File: src/rtl/pc_fetch.sv
// pc_fetch: program counter and fetch sequencing for the single-cycle MIPS datapath.
//
// Each cycle it drives the byte address of the instruction to fetch. The next
// address is chosen from sequential, beq (branch_taken/branch_imm) and j
// (jump/jump_target) inputs. A small IDLE/RUN/HALT machine handles start,
// stall and halt.
//
// Parameters:
//   ADDR_LEN   address width (32); the jump concatenation assumes 32
//   LAST_ADDR  highest legal fetch address (last word of the 256-entry store)
//
// Ports:
//   clk, rst_n    rising-edge clock, asynchronous active-low reset
//   start         one-cycle pulse, leaves IDLE
//   stall         hold the PC this cycle
//   branch_taken  beq condition true; branch_imm is the raw I-type immediate
//   jump          current instruction is j; jump_target is the raw J-type field
//   inst_addr     fetch address (PC register output)
//   pc_plus4      inst_addr + 4, combinational
//   running       state == RUN
//   halted        state == HALT
//   retired       retired-instruction count
//
// Optional feature: define PC_FETCH_RETIRE_CNT_EN to build the retired counter;
// without it, retired is tied to zero and no counter register exists.

module pc_fetch #(
  parameter int                  ADDR_LEN  = 32,
  parameter logic [ADDR_LEN-1:0] LAST_ADDR = 32'h0000_03FC
) (
  input  logic                clk,
  input  logic                rst_n,
  input  logic                start,
  input  logic                stall,
  input  logic                branch_taken,
  input  logic [15:0]         branch_imm,
  input  logic                jump,
  input  logic [25:0]         jump_target,
  output logic [ADDR_LEN-1:0] inst_addr,
  output logic [ADDR_LEN-1:0] pc_plus4,
  output logic                running,
  output logic                halted,
  output logic [31:0]         retired
);

  typedef enum logic [1:0] {
    IDLE = 2'b00,
    RUN  = 2'b01,
    HALT = 2'b10
  } state_t;

  state_t              state;
  logic [ADDR_LEN-1:0] pc;
  logic [ADDR_LEN-1:0] branch_off;
  logic [ADDR_LEN-1:0] branch_addr;
  logic [ADDR_LEN-1:0] jump_addr;
  logic [ADDR_LEN-1:0] next_pc;
  logic                halt_now;
  logic                advance;

  assign inst_addr = pc;
  assign pc_plus4  = pc + ADDR_LEN'(4);

  // The immediate is a word offset: sign-extend it and scale it by 4.
  assign branch_off  = {{(ADDR_LEN-18){branch_imm[15]}}, branch_imm, 2'b00};
  assign branch_addr = pc_plus4 + branch_off;
  assign jump_addr   = {pc_plus4[ADDR_LEN-1:ADDR_LEN-4], jump_target, 2'b00};

  // An instruction retires on every unstalled RUN cycle, including the halting one.
  assign advance = (state == RUN) && !stall;

  // Choose the candidate next PC (jump beats branch) and flag a halt. A halt
  // fires when the candidate leaves the instruction store, or when a j targets
  // its own address, which is the program's idle loop.
  always_comb begin
    next_pc  = pc_plus4;
    halt_now = 1'b0;
    if (jump) begin
      next_pc = jump_addr;
    end else if (branch_taken) begin
      next_pc = branch_addr;
    end
    if ((next_pc > LAST_ADDR) || (jump && (jump_addr == pc))) begin
      halt_now = 1'b1;
    end
  end

  // Run-control FSM and PC register. running and halted are registered next to
  // the state, so they change on the same edge as the state. On a halt the PC
  // keeps the current address instead of loading the offending target.
  always_ff @(posedge clk or negedge rst_n) begin
    if (!rst_n) begin
      state   <= IDLE;
      pc      <= '0;
      running <= 1'b0;
      halted  <= 1'b0;
    end else begin
      case (state)
        IDLE: begin
          if (start) begin
            state   <= RUN;
            running <= 1'b1;
          end
        end
        RUN: begin
          if (!stall) begin
            if (halt_now) begin
              state   <= HALT;
              running <= 1'b0;
              halted  <= 1'b1;
            end else begin
              pc <= next_pc;
            end
          end
        end
        HALT: begin
          state <= HALT;
        end
        default: begin
          state   <= IDLE;
          running <= 1'b0;
          halted  <= 1'b0;
        end
      endcase
    end
  end

`ifdef PC_FETCH_RETIRE_CNT_EN
  logic [31:0] retire_cnt;

  // Retired-instruction counter. It wraps naturally at 2^32 and holds outside RUN.
  always_ff @(posedge clk or negedge rst_n) begin
    if (!rst_n) begin
      retire_cnt <= '0;
    end else if (advance) begin
      retire_cnt <= retire_cnt + 32'd1;
    end
  end

  assign retired = retire_cnt;
`else
  assign retired = 32'd0;
`endif

endmodule

File: config.mk
export PLATFORM = asap7
export DESIGN_NAME = pc_fetch
export DESIGN_NICKNAME = d
export VERILOG_FILES = /design/src/rtl/pc_fetch.sv
export SDC_FILE = /design/constraint.sdc
export NUM_CORES = 1
export LEC_CHECK = 0
export ABC_CLOCK_PERIOD_IN_PS = 865
export BUFFER_PORTS_ARGS = -buffer_cell BUFx2_ASAP7_75t_R
export CORE_MARGIN = 1.2
export CORE_UTILIZATION = 58
export CORNER = TC
export CTS_BUF_LIST = BUFx4_ASAP7_75t_R BUFx8_ASAP7_75t_R
export CTS_CLUSTER_SIZE = 30
export DETAILED_ROUTE_END_ITERATION = 7
export PLACE_DENSITY = 0.84
export SYNTH_ARGS = -nofsm -noshare
export SYNTH_HDL_FRONTEND = slang
export SYNTH_SLANG_ARGS = --single-unit
File: constraint.sdc
# times in ps, capacitances in fF
create_clock -name clk -period 865 [get_ports clk]
set_input_delay 0 -clock clk [delete_from_list [all_inputs] [get_ports clk]]
set_output_delay 0 -clock clk [all_outputs]
set_load 10 [all_outputs]
Yosys cells after proc, flatten, opt, wreduce, memory -nomap -nowiden
Cells that the tools add are included.
{"block": "word_totals", "ff_bits": 36, "input_bits": 48, "out_inout_bits": 98, "elab_cells": 39}
{"block": "classes", "add_sub_neg": 2, "n_lt_le_gt_ge": 1, "n_eq_ne": 6, "n_mux": 14, "bitwise_logic": 4, "n_reduce_logical": 8}
{"cell": "$mux 32", "n": 2}
{"cell": "$add 32x3->32 const B", "n": 1}
{"cell": "$add 32x32->32", "n": 1}
{"cell": "$eq 32x32->1", "n": 1}
{"cell": "$gt 32x10->1 const B", "n": 1}
{"cell": "$reduce_and 3->1", "n": 3}
{"cell": "$mux 1", "n": 6}
{"cell": "$mux 2", "n": 3}
{"cell": "$ne 2x2->1 const B", "n": 3}
{"cell": "$pmux 2 s3", "n": 1}
{"cell": "$not 1->1", "n": 4}
{"cell": "$reduce_and 4->1", "n": 1}
{"cell": "$pmux 1 s3", "n": 1}
{"cell": "$eq 2x1->1 const B", "n": 1}
{"cell": "$eq 2x2->1 const B", "n": 1}
{"cell": "$logic_not 2->1", "n": 1}
{"cell": "$pmux 1 s2", "n": 1}
{"cell": "$reduce_or 2->1", "n": 1}
{"cell": "$logic_and 1x1->1", "n": 1}
{"cell": "$logic_or 1x1->1", "n": 1}

Depth between registers and ports, before layout
Gate-level depths: netlist of the first run.
{"block": "depth", "ltp_word": 10, "mapped_depth": 20, "ltp_nobuf": 17}

Least setup slack after synthesis of the first run
OpenSTA, ideal clock, no wires.
{"block": "synth_timing", "kind": "register to register", "from": "reg pc[2] (netlist: inst_addr[2])", "to": "reg pc[9] (netlist: inst_addr[9])", "setup_ps": 20.4, "t_arrival_ps": 747.6, "t_required_ps": 844.6, "path_slack_ps": 96.9, "path_stages_with_launch": 19, "path_buffers": 2, "synth_period_minus_slack_ps": 768.1, "path_cell_list": "DFFASRHQNx1 -> BUFx3 -> XOR2x2 -> INVx1 -> FAx1 -> FAx1 -> OR2x2 -> AO32x1 -> AO211x2 -> AO221x1 -> OA211x2 -> OA21x2 -> NOR2x1 -> OA22x2 -> AND5x1 -> AND5x1 -> AND5x2 -> BUFx3 -> OA21x2"}
{"block": "synth_between", "elab_chain_cells": 9, "word_cells_on_any_way": 11, "classes_between": "add/sub (2); order compare (1); eq/ne (1); mux (3); bitwise (1); reduce/logical (3)"}
{"item": "start: declaration", "line": "53", "rtl": "logic [ADDR_LEN-1:0] pc;"}
{"item": "start signal: assignment", "line": "112", "rtl": "pc <= next_pc;"}
{"item": "$add 32x3->32 *", "line": "62", "rtl": "assign pc_plus4 = pc + ADDR_LEN'(4);"}
{"item": "net pc_plus4[3]", "line": "40", "rtl": "output logic [ADDR_LEN-1:0] pc_plus4,"}
{"item": "$add 32x32->32", "line": "66", "rtl": "assign branch_addr = pc_plus4 + branch_off;"}
{"item": "$mux 32 *", "line": "80", "rtl": "end else if (branch_taken) begin"}
{"item": "$mux 32 *", "line": "78", "rtl": "if (jump) begin"}
{"item": "$gt 32x10->1", "line": "83", "rtl": "if ((next_pc > LAST_ADDR) || (jump && (jump_addr == pc))) begin"}
{"item": "$logic_or 1x1->1", "line": "83"}
{"item": "$mux 1", "line": "83"}
{"item": "$not 1->1 (no source line)"}
{"item": "$reduce_and 3->1 (no source line)"}
Mark *: on every way through the listed nets, which the timed path passes. The rest lies on a longest branch.
A chain may end at the register's enable or synchronous reset.

Worst setup path in the final report of the first run
{"block": "layout_timing", "from": "reg pc[2] (netlist: inst_addr[2])", "to": "reg pc[26] (netlist: inst_addr[26])"}
{"block": "layout_between", "elab_chain_cells": 9, "word_cells_on_any_way": 11, "classes_between": "add/sub (2); order compare (1); eq/ne (1); mux (3); bitwise (1); reduce/logical (3)"}
{"item": "$add 32x3->32", "line": "62"}
{"item": "$add 32x32->32", "line": "66"}
{"item": "$mux 32", "line": "80"}
{"item": "$mux 32", "line": "78"}
{"item": "$gt 32x10->1", "line": "83"}
{"item": "$logic_or 1x1->1", "line": "83"}
{"item": "$mux 1", "line": "83"}
{"item": "$not 1->1 (no source line)"}
{"item": "$reduce_and 3->1 (no source line)"}
Several ways; a longest one is shown, not always the timed one.

==> impl_metrics.csv, run 1 <==
group,metric,value,unit
sta,setup_tns,0,ps
drt,wl,2.482,mm
clock_network,cts-root-buf,"BUFx4",
place,portBuffers,113,
yosys,yosysUniqueCellTypes,44,
pwr,powerDensity,1464,mW/mm2
critical_path,crit_chain,"XOR2x2 > INVx1 > FAx1 > FAx1 > OR2x2 > AO32x1 > AO211x2 > AO221x1 > OA211x2 > OA21x2 > NOR2x1 > OA22x2 > AND5x1 > AND5x1 > AND5x2 > BUFx6f > NOR2x1",
drt,drc,0,
pwr,p_leak,91.88,nW
pwr,ir_drop,0.6190,mV
finish,stdcell_count,1030,
sta,slew_viol_final,0,
floorplanning,dieArea,230.7,um2
sta,worstMarginPinSlew,181.4,ps
yosys,ys_warn_count,1,
clock_network,clockBufferDepth,2,
yosys,synth-simple-area-share,32.03,%
yosys,synth_comb_area_leader,"simple AND/OR/NAND/NOR gates",
floorplanning,die_h,15.19,um
yosys,synth-seq-cells,36,
yosys,avgSynthCellArea,0.1166,um2
clock_network,clkLatencyLatePin,60,ps
global_route,grt_pass1_vias,7287,
place,place_inst,1005,
floorplanning,initial_core_util,59.94,%
critical_path,critPathKind,"reg -> reg",
yosys,synth_seq_area_share,14.38,%
place,globalplace.congestion,0.6160,
critical_path,crit_path_max_fanout,21,
place,placed_cell_area,102.4,um2
outcome,status,"completed",
sta,layout_min_cycle_time,776.2,ps
floorplanning,ioPinCount,146,
yosys,synth_top_area_share,14.38,%
yosys,synth-async-reset-ratio,100.0,%
yosys,synth_cells,814,
global_route,grt_max_degree,41,
floorplanning,core_area,158.3,um2
finish,nets,987,
critical_path,cp.required,915,ps
drt,wire_per_inst,2.410,um
critical_path,startpoint,"inst_addr[2]",
sta,grt_setup_unrepaired,"false",
sta,finalHoldViolations,0,
clock_network,numCtsBuffers,5,
critical_path,cp_slowest_stage_delay,92,ps
flow_run,maxCapViolCount,0,
clock_network,cts_max_level,2,
drt,m3_length,1.201,mm
yosys,synth.area.top_cells,"DFFASRHQNx1, XNOR2x2, BUFx2",
drt,wl_m2,820,um
sta,slew_headroom,43.33,%
critical_path,rr_worst_depth,17,
yosys,synth_top_area_cell,"DFFASRHQNx1",
drt,detail-route-antenna-nets,0,
clock_network,cts.clk_slew.worst_paths,26,ps
critical_path,worstReg2RegEnd,"inst_addr[26]",
drt,avgViaCountPerCell,8.128,
drt,drt-initial-drc-count,262,
global_route,grt_first_pass_wirelength,3.751,mm
critical_path,r2r_start,"inst_addr[2]",
place,hpwl,2.010,mm
sta,fmax,1288,MHz
critical_path,slowest_stage,"DFFASRHQNx1",
critical_path,endpoint,"inst_addr[26]",
critical_path,crit_path_end_kind,"flip-flop",
critical_path,critPathTopFamily,"simple AND/OR/NAND/NOR gates",
sta,fin_crit_sh,89.73,%
min_path,min_path_type,"in -> reg",
critical_path,crit_cells,17,
finish,utilization,65.96,%
clock_network,cts_setup_buffers,0,
finish,antennaDiodeCount,0,
critical_path,cp-start-kind,"flip-flop",
sta,skew,4.819,ps
sta,setup_viol,0,
clock_network,clock-sinks,36,
global_route,grt_overflow,0,
drt,dr_total_vias,8372,
floorplanning,die_w,15.19,um
yosys,synth-compound-area-share,29.86,%
yosys,synthAdderAreaFrac,0.7069,%
drt,m4_length,376,um
yosys,ys.flop_type,"DFFASRHQNx1",
yosys,synth_xor_area_share,12.17,%
global_route,track_usage,12.74,%
critical_path,crit_buf_inv,2,
finish,fill_cells,938,
finish,final_area,104.4,um2
drt,top_layer,"M6",
pwr,totalPowerFinal,0.1528,mW
critical_path,ff2ff_setup_slack,89,ps
finish,layout-drive-gt1-share,40.30,%
critical_path,worstPathArrival,826,ps
clock_network,cts_tree,"built",
yosys,synth_area,94.87,um2
finish,area_growth,10.05,%
drt,drtPass1Iterations,4,
floorplanning,rows,46,
==> power breakdown <==
part / switching (mW) / internal [mW] / total (mW) / leakage [nW]
Combinational: 0.0442 / 0.0309 / 0.0752 / 84.2
Sequential: 0.00292 / 0.0440 / 0.0469 / 6.88
Clock: 0.0190 / 0.0118 / 0.0308 / 0.827
Total: 0.0661 / 0.0866 / 0.153 / 91.9
==> flip-flops by register name, summed over array words and instances (netlist names) <==
signal	count
state	2
inst_addr	32
running	1
halted	1
==> timing repair <==
item                      4_1_cts  5_1_grt
hold endpoints to repair       49        0
resized for setup               0        0
hold buffers                   17        0
==> tightest hold or removal path: cells and delay by family <==
| family | cells | cell delay, ps |
|---|---|---|
| AOI/OAI and AO/OA | 2 | 46 |
| buffers and inverters | 2 | 34 |
==> how the worst min path moves through the flow <==
stage	slack [ps]	depth (start not counted)	to	from
2_1_floorplan	-21	0	halted	rst_n
3_3_place_gp	34	1	running	rst_n
3_5_place_dp	34	1	running	rst_n
4_1_cts	2	4	running	stall
5_1_grt	1	4	running	stall
6_report	3	4	running	stall
==> synthesized netlist by cell type (11+ instances only) <==
| master | n |
|---|---|
| INVx1 | 64 |
| AND5x1 | 13 |
| OR3x1 | 43 |
| OA211x2 | 25 |
| NOR2x1 | 40 |
| BUFx3 | 16 |
| AOI21x1 | 13 |
| OAI21x1 | 33 |
| XOR2x2 | 22 |
| AO21x1 | 50 |
| AOI211x1 | 11 |
| XNOR2x2 | 50 |
| NAND2x1 | 43 |
| OA21x2 | 35 |
| OR2x2 | 24 |
| AND3x1 | 31 |
| DFFASRHQNx1 | 36 |
| AND4x1 | 22 |
| OR4x1 | 29 |
| AND2x2 | 36 |
| BUFx2 | 72 |
==> layout by cell type (no fill, tap or decap), types with 36 or more instances in the layout <==
cell / count
BUFx2: 130
INVx1: 64
XNOR2x2: 50
AO21x1: 50
OR3x1: 43
NAND2x1: 43
NOR2x1: 40
AND2x2: 36
DFFASRHQNx1: 36
TIEHIx1: 36
==> stage by stage <==
stage,hold slack (ps),setup slack [ps]
floorplan,-21.16,96.93
finish,2.774,88.81
global route,1.067,69.14
CTS,1.560,95.45
detailed placement,34.03,100.6
global placement,33.59,110.9
==> cell families (layout without fill, tap and decap cells) <==
logic type      count (synthesis)  count (layout)
other cells                     2              68
simple gates                  312             312
xor+xnor                       72              72
compound gates                230             230
flops                          36              36
buf+inv                       158             216
fa+ha+maj                       4               4
==> metal layers <==
metal  vias up  track usage [%]
M1        3076                -
M2        4455            28.73
M3         747            25.89
M4          92            4.193
M5           2            2.812
M6           0                0
M7           -                0
==> final cells by class <==
cell class / count / area (um2) / share of cell area, %
timing repair buffer: 140 / 10.41 / 9.971
sequential: 36 / 13.65 / 13.07
multi-input combinational: 618 / 70.93 / 67.94
clock inverter: 3 / 0.2187 / 0.2095
tap: 92 / 2.683 / 2.569
inverter: 68 / 3.033 / 2.905
clock buffer: 5 / 0.5103 / 0.4888
tie: 68 / 2.974 / 2.849
No activity file was read; power rests on OpenSTA's default activity.
==> run 2, diff against run 1 <==
Settings changed: ABC_CLOCK_PERIOD_IN_PS 865 to 790.
Clock period 865 ps to 790 ps, I/O delays scaled along.
==> run 2 against run 1 <==
Clock skew shrank 1.4 ps. Routed wire length up 0.68%. Hold slack better by 0.80 ps. Clock power rose by 14%. Via count grew 0.23%. Register-to-register slack lost 62 ps. Sequential power is 9.6% higher. Setup slack lost 62 ps. Critical path type unchanged. Largest power group unchanged.
==> impl_metrics.csv, run 2 (same netlist as run 1, synthesis figures left out) <==
group,metric,value,unit
pwr,p_sw,0.07349,mW
floorplanning,core_area,158.3,um2
drt,wl,2.499,mm
floorplanning,ioPinCount,146,
finish,area_growth,11.39,%
critical_path,cp.required,842,ps
sta,holdWs,3.579,ps
drt,avgViaCountPerCell,8.061,
sta,slew_headroom,46.83,%
clock_network,cts_setup_buffers,0,
clock_network,cts.clk_slew.worst_paths,25,ps
floorplanning,rows,46,
pwr,switching_share,43.52,%
critical_path,critPathTopFamily,"simple AND/OR/NAND/NOR gates",
finish,nets,998,
clock_network,clkLatencyLatePin,59,ps
floorplanning,initial_core_util,59.94,%
place,globalplace.congestion,0.6192,
sta,skew,3.418,ps
clock_network,post_cts_resized,0,
finish,antennaDiodeCount,0,
critical_path,cp_slowest_stage_delay,102,ps
sta,slew_viol_final,0,
global_route,grt_max_degree,41,
critical_path,crit_chain,"XOR2x2 > INVx1 > FAx1 > FAx1 > OR2x2 > AO32x1 > AO211x2 > AO221x1 > OA211x2 > OA21x2 > NOR2x1 > OA22x2 > AND5x1 > AND5x1 > AND5x2 > BUFx6f > NOR2x1",
clock_network,hold_buffers,16,
sta,setup_tns,0,ps
min_path,min_path_type,"in -> reg",
finish,layout_commonest_cell,"BUFx2",
place,portBuffers,113,
clock_network,cts-root-buf,"BUFx4",
floorplanning,dieArea,230.7,um2
drt,detail-route-antenna-nets,0,
pwr,powerDensity,1598,mW/mm2
sta,layout_min_cycle_time,762.9,ps
drt,dr_total_vias,8391,
clock_network,clock-sinks,36,
clock_network,numCtsBuffers,5,
critical_path,slowest_stage,"DFFASRHQNx1",
critical_path,critPathKind,"reg -> reg",
pwr,pwr-share-seq,30.4,%
sta,fin_crit_sh,96.57,%
floorplanning,die_w,15.19,um
flow_run,maxCapViolCount,0,
finish,largest_reg_flops,32,
critical_path,crit_buf_inv,2,
sta,finalHoldViolations,0,
place,hpwl,2.028,mm
drt,drt-initial-drc-count,182,
global_route,track_usage,12.86,%
finish,layout-drive-gt1-share,40.99,%
sta,setup_viol,0,
drt,wire_per_inst,2.401,um
drt,drc,0,
pwr,p_int,0.09526,mW
clock_network,cts_tree,"built",
outcome,status,"completed",
pwr,clkPwrFrac,20.8,%
clock_network,clockBufferDepth,2,
sta,grt_setup_unrepaired,"false",
global_route,grt_first_pass_wirelength,3.801,mm
critical_path,cp-start-kind,"flip-flop",
clock_network,cts_max_level,2,
sta,worstMarginPinSlew,170.2,ps
pwr,combPwrFrac,48.8,%
critical_path,crit_path_max_fanout,18,
pwr,ir_drop,0.6333,mV
drt,drtPass1Iterations,4,
critical_path,worstPathArrival,815,ps
global_route,grt_pass1_vias,7474,
global_route,grt_overflow,0,
critical_path,crit_path_end_kind,"flip-flop",
finish,layout_common_cells,"BUFx2, INVx1, XNOR2x2, AO21x1",
floorplanning,die_h,15.19,um
pwr,p_leak,94.39,nW
sta,fmax,1311,MHz
run 2: cell count changes in the layout (fill, tap and decap cells not counted), sizes merged:
cell	previous run	this run
INV	71	70
CKINVDC	0	1
BUF	145	156
run 2: layer usage:
metal / wire length (um) / part of all wire, % / GRT usage, %
M2: 784 / 31 / 27.37
M3: 1247 / 50 / 27.14
M4: 393 / 16 / 5.121
M5: 72 / 2.9 / 2.436
M6: 1 / 0.040 / 0
M7: 0 / 0 / 0
run 2: cell type report:
type	instances	area, um2
tie	68	2.974
timing repair buffer	151	11.43
tap	92	2.683
clock buffer	5	0.5103
inverter	68	3.033
clock inverter	3	0.4666
fill	884	52.60
sequential	36	13.65
multi-input combinational	618	70.93
run 2: power by group through the flow:
stage	combinational, mW	sequential [mW]	clock (mW)
finish	0.0823	0.0514	0.0351
global placement	0.0790	0.0528	0
floorplan	0.0691	0.0524	0
global route	0.0853	0.0518	0.0372
detailed placement	0.0796	0.0529	0
CTS	0.0817	0.0515	0.0351
run 2: worst paths after layout:
kind	startpoint	slack [ps]	endpoint	cells past startpoint
worst max-delay path	inst_addr[2]	27	inst_addr[27]	17
worst min-delay path	jump_target[0]	4	inst_addr[2]	4
worst max register to register	inst_addr[2]	27	inst_addr[27]	17
worst min register to register	inst_addr[31]	65	inst_addr[31]	1
max in group asynchronous	rst_n	737	inst_addr[9]	4
min in group asynchronous	rst_n	9	state[1]	4
run 2: worst register-to-register path, stage by stage (launching register included):
cell	delay [ps]
DFFASRHQNx1	102
XOR2x2	53
INVx1	14
FAx1	58
FAx1	54
OR2x2	38
AO32x1	37
AO211x2	33
AO221x1	41
OA211x2	34
OA21x2	24
NOR2x1	12
OA22x2	23
AND5x1	40
AND5x1	46
AND5x2	80
BUFx6f	50
NOR2x1	16
run 2: through the flow:
step / std cells / setup WS (ps) / utilization, % / cell area, um2 / power, mW
final: 1041 / 27.06 / 66.76 / 105.7 / 0.1688
after global routing: 1041 / 3.870 / 66.76 / 105.7 / 0.1743
after CTS: 1040 / 28.61 / 66.72 / 105.6 / 0.1683
after detailed placement: 1016 / 34.75 / 65.36 / 103.5 / 0.1325
after global placement: 1016 / 41.91 / 65.36 / 103.5 / 0.1318
after floorplan: 880 / 21.93 / - / 97.76 / 0.1215
==> run 3, diff against run 2 <==
Settings changed: ABC_CLOCK_PERIOD_IN_PS 790 to 792.
Clock period 790 ps to 792 ps, I/O delays scaled along.
==> run 3 against run 2 <==
Combinational power hardly changed. Setup slack improved by 19 ps. Sequential share of layout area hardly changed. Largest cell class unchanged. Clock-buffer cell count unchanged. Via count shrank 0.25%. Register-to-register slack improved by 19 ps. Cell area about the same. Final cell count grew 0.19%. Maximum frequency rose by 2.3%.
==> impl_metrics.csv, run 3 (same netlist as run 1, synthesis figures left out) <==
group,metric,value,unit
outcome,status,"completed",
drt,detail-route-antenna-nets,0,
critical_path,cp_slowest_stage_delay,89,ps
drt,wl,2.520,mm
critical_path,crit_buf_inv,2,
clock_network,cts_tree,"built",
drt,drt-initial-drc-count,222,
sta,setup_tns,0,ps
flow_run,maxCapViolCount,0,
global_route,grt_pass1_vias,7387,
critical_path,worstPathArrival,792,ps
min_path,hold_end,"inst_addr[2]",
drt,drc,0,
min_path,min_path_type,"in -> reg",
global_route,grt_overflow,0,
floorplanning,core_area,158.3,um2
global_route,track_usage,13.02,%
sta,finalHoldViolations,0,
finish,largest_reg_flops,32,
sta,fmax,1340,MHz
floorplanning,initial_core_util,59.94,%
finish,nets,1000,
place,portBuffers,113,
clock_network,cts-root-buf,"BUFx4",
finish,antennaDiodeCount,0,
pwr,powerDensity,1595,mW/mm2
finish,layout_common_cells,"BUFx2, INVx1, XNOR2x2, AO21x1",
critical_path,crit_path_end_kind,"flip-flop",
finish,fill_cells,947,
place,globalplace.congestion,0.6189,
sta,slew_viol_final,0,
critical_path,worstReg2RegEnd,"inst_addr[4]",
sta,layout_min_cycle_time,746.1,ps
min_path,hp-start,"jump_target[0]",
critical_path,crit_path_max_fanout,16,
sta,worstMarginPinSlew,167.1,ps
clock_network,numCtsBuffers,5,
pwr,p_leak,94.76,nW
clock_network,cts.clk_slew.worst_paths,26,ps
global_route,grt_max_degree,40,
critical_path,critPathKind,"reg -> reg",
floorplanning,rows,46,
place,hpwl,2.009,mm
clock_network,clockBufferDepth,2,
global_route,grt_first_pass_wirelength,3.829,mm
finish,layout-drive-gt1-share,41.11,%
critical_path,critPathTopFamily,"compound AO/OA/AOI/OAI gates",
clock_network,cts_setup_buffers,0,
pwr,ir_drop,0.6239,mV
clock_network,clock-sinks,36,
critical_path,slowest_stage,"DFFASRHQNx1",
finish,layout_commonest_cell,"BUFx2",
critical_path,crit_cells,17,
floorplanning,dieArea,230.7,um2
critical_path,r2r_start,"inst_addr[3]",
critical_path,rr_worst_depth,17,
critical_path,ff2ff_setup_slack,46,ps
clock_network,clkLatencyLatePin,59,ps
sta,skew,4.583,ps
drt,wire_per_inst,2.416,um
floorplanning,die_w,15.19,um
finish,area_growth,11.33,%
sta,grt_setup_unrepaired,"false",
floorplanning,die_h,15.19,um
critical_path,cp.required,838,ps
sta,holdWs,3.416,ps
critical_path,cp-start-kind,"flip-flop",
floorplanning,ioPinCount,146,
sta,slew_headroom,47.77,%
sta,fin_crit_sh,94.20,%
critical_path,startpoint,"inst_addr[3]",
clock_network,cts_max_level,2,
sta,setup_viol,0,
drt,dr_total_vias,8370,
drt,avgViaCountPerCell,8.025,
min_path,hold_depth,4,
critical_path,crit_chain,"XOR2x2 > INVx1 > FAx1 > FAx1 > OR2x2 > AO32x1 > AO211x2 > AO221x1 > OA211x2 > OA21x2 > NOR2x1 > OA22x2 > AND5x1 > AND5x1 > AND5x2 > BUFx6f > OA21x2",
drt,drtPass1Iterations,4,
## run 3: cell types whose count changed in the layout (fill, tap and decap cells not counted)
cell          previous run  this run
CKINVDCx5p33             1         0
BUFx3                   19        22
BUFx2                  130       129
INVx3                    0         1
## run 3: worst max-delay path by stage
stage,endpoint
after floorplan,inst_addr[9]
after global placement,inst_addr[4]
after detailed placement,inst_addr[4]
after CTS,inst_addr[9]
after global routing,inst_addr[4]
final,inst_addr[4]
## run 3: what timing repair did
action	in CTS	in global routing
hold endpoints to repair	49	0
hold buffers	16	0
resized for setup	0	0
## run 3: cell type report
cell class	instances	area, um2	share of cell area, %
Tie cell	68	2.974	2.816
Clock inverter	3	0.2187	0.2071
Multi-Input combinational cell	618	70.93	67.16
Sequential cell	36	13.65	12.92
Timing Repair Buffer	153	11.62	11.00
Inverter	68	3.033	2.871
Clock buffer	5	0.5103	0.4832
Tap cell	92	2.683	2.540
## run 3: metrics by stage
stage	setup WS, ps	cells	cell area (um2)	total power, mW	utilization [%]
6_report	45.95	1043	105.6	0.1684	66.73
5_1_grt	27.80	1043	105.6	0.1737	66.73
4_1_cts	49.49	1043	105.6	0.1677	66.73
3_5_place_dp	53.10	1019	103.7	0.1324	65.53
3_3_place_gp	63.18	1019	103.7	0.1316	65.53
2_1_floorplan	23.93	880	97.76	0.1212	-
## run 3: power breakdown
part	total [mW]	leakage (nW)	switching, mW	internal (mW)
logic	0.0823	87.1	0.0485	0.0337
registers	0.0513	6.88	0.00326	0.0480
clock network	0.0349	0.827	0.0220	0.0129
## run 3: metal layers
metal	wire length, um	global-route usage, %
M2	810	28.26
M3	1251	27.40
M4	380	4.537
M5	76	2.579
M6	0	0
M7	0	0
## run 3: worst min-delay path, cell delays in order
cell and delay, ps:
BUFx2 15, BUFx2 22, AO21x1 21, AO21x1 21
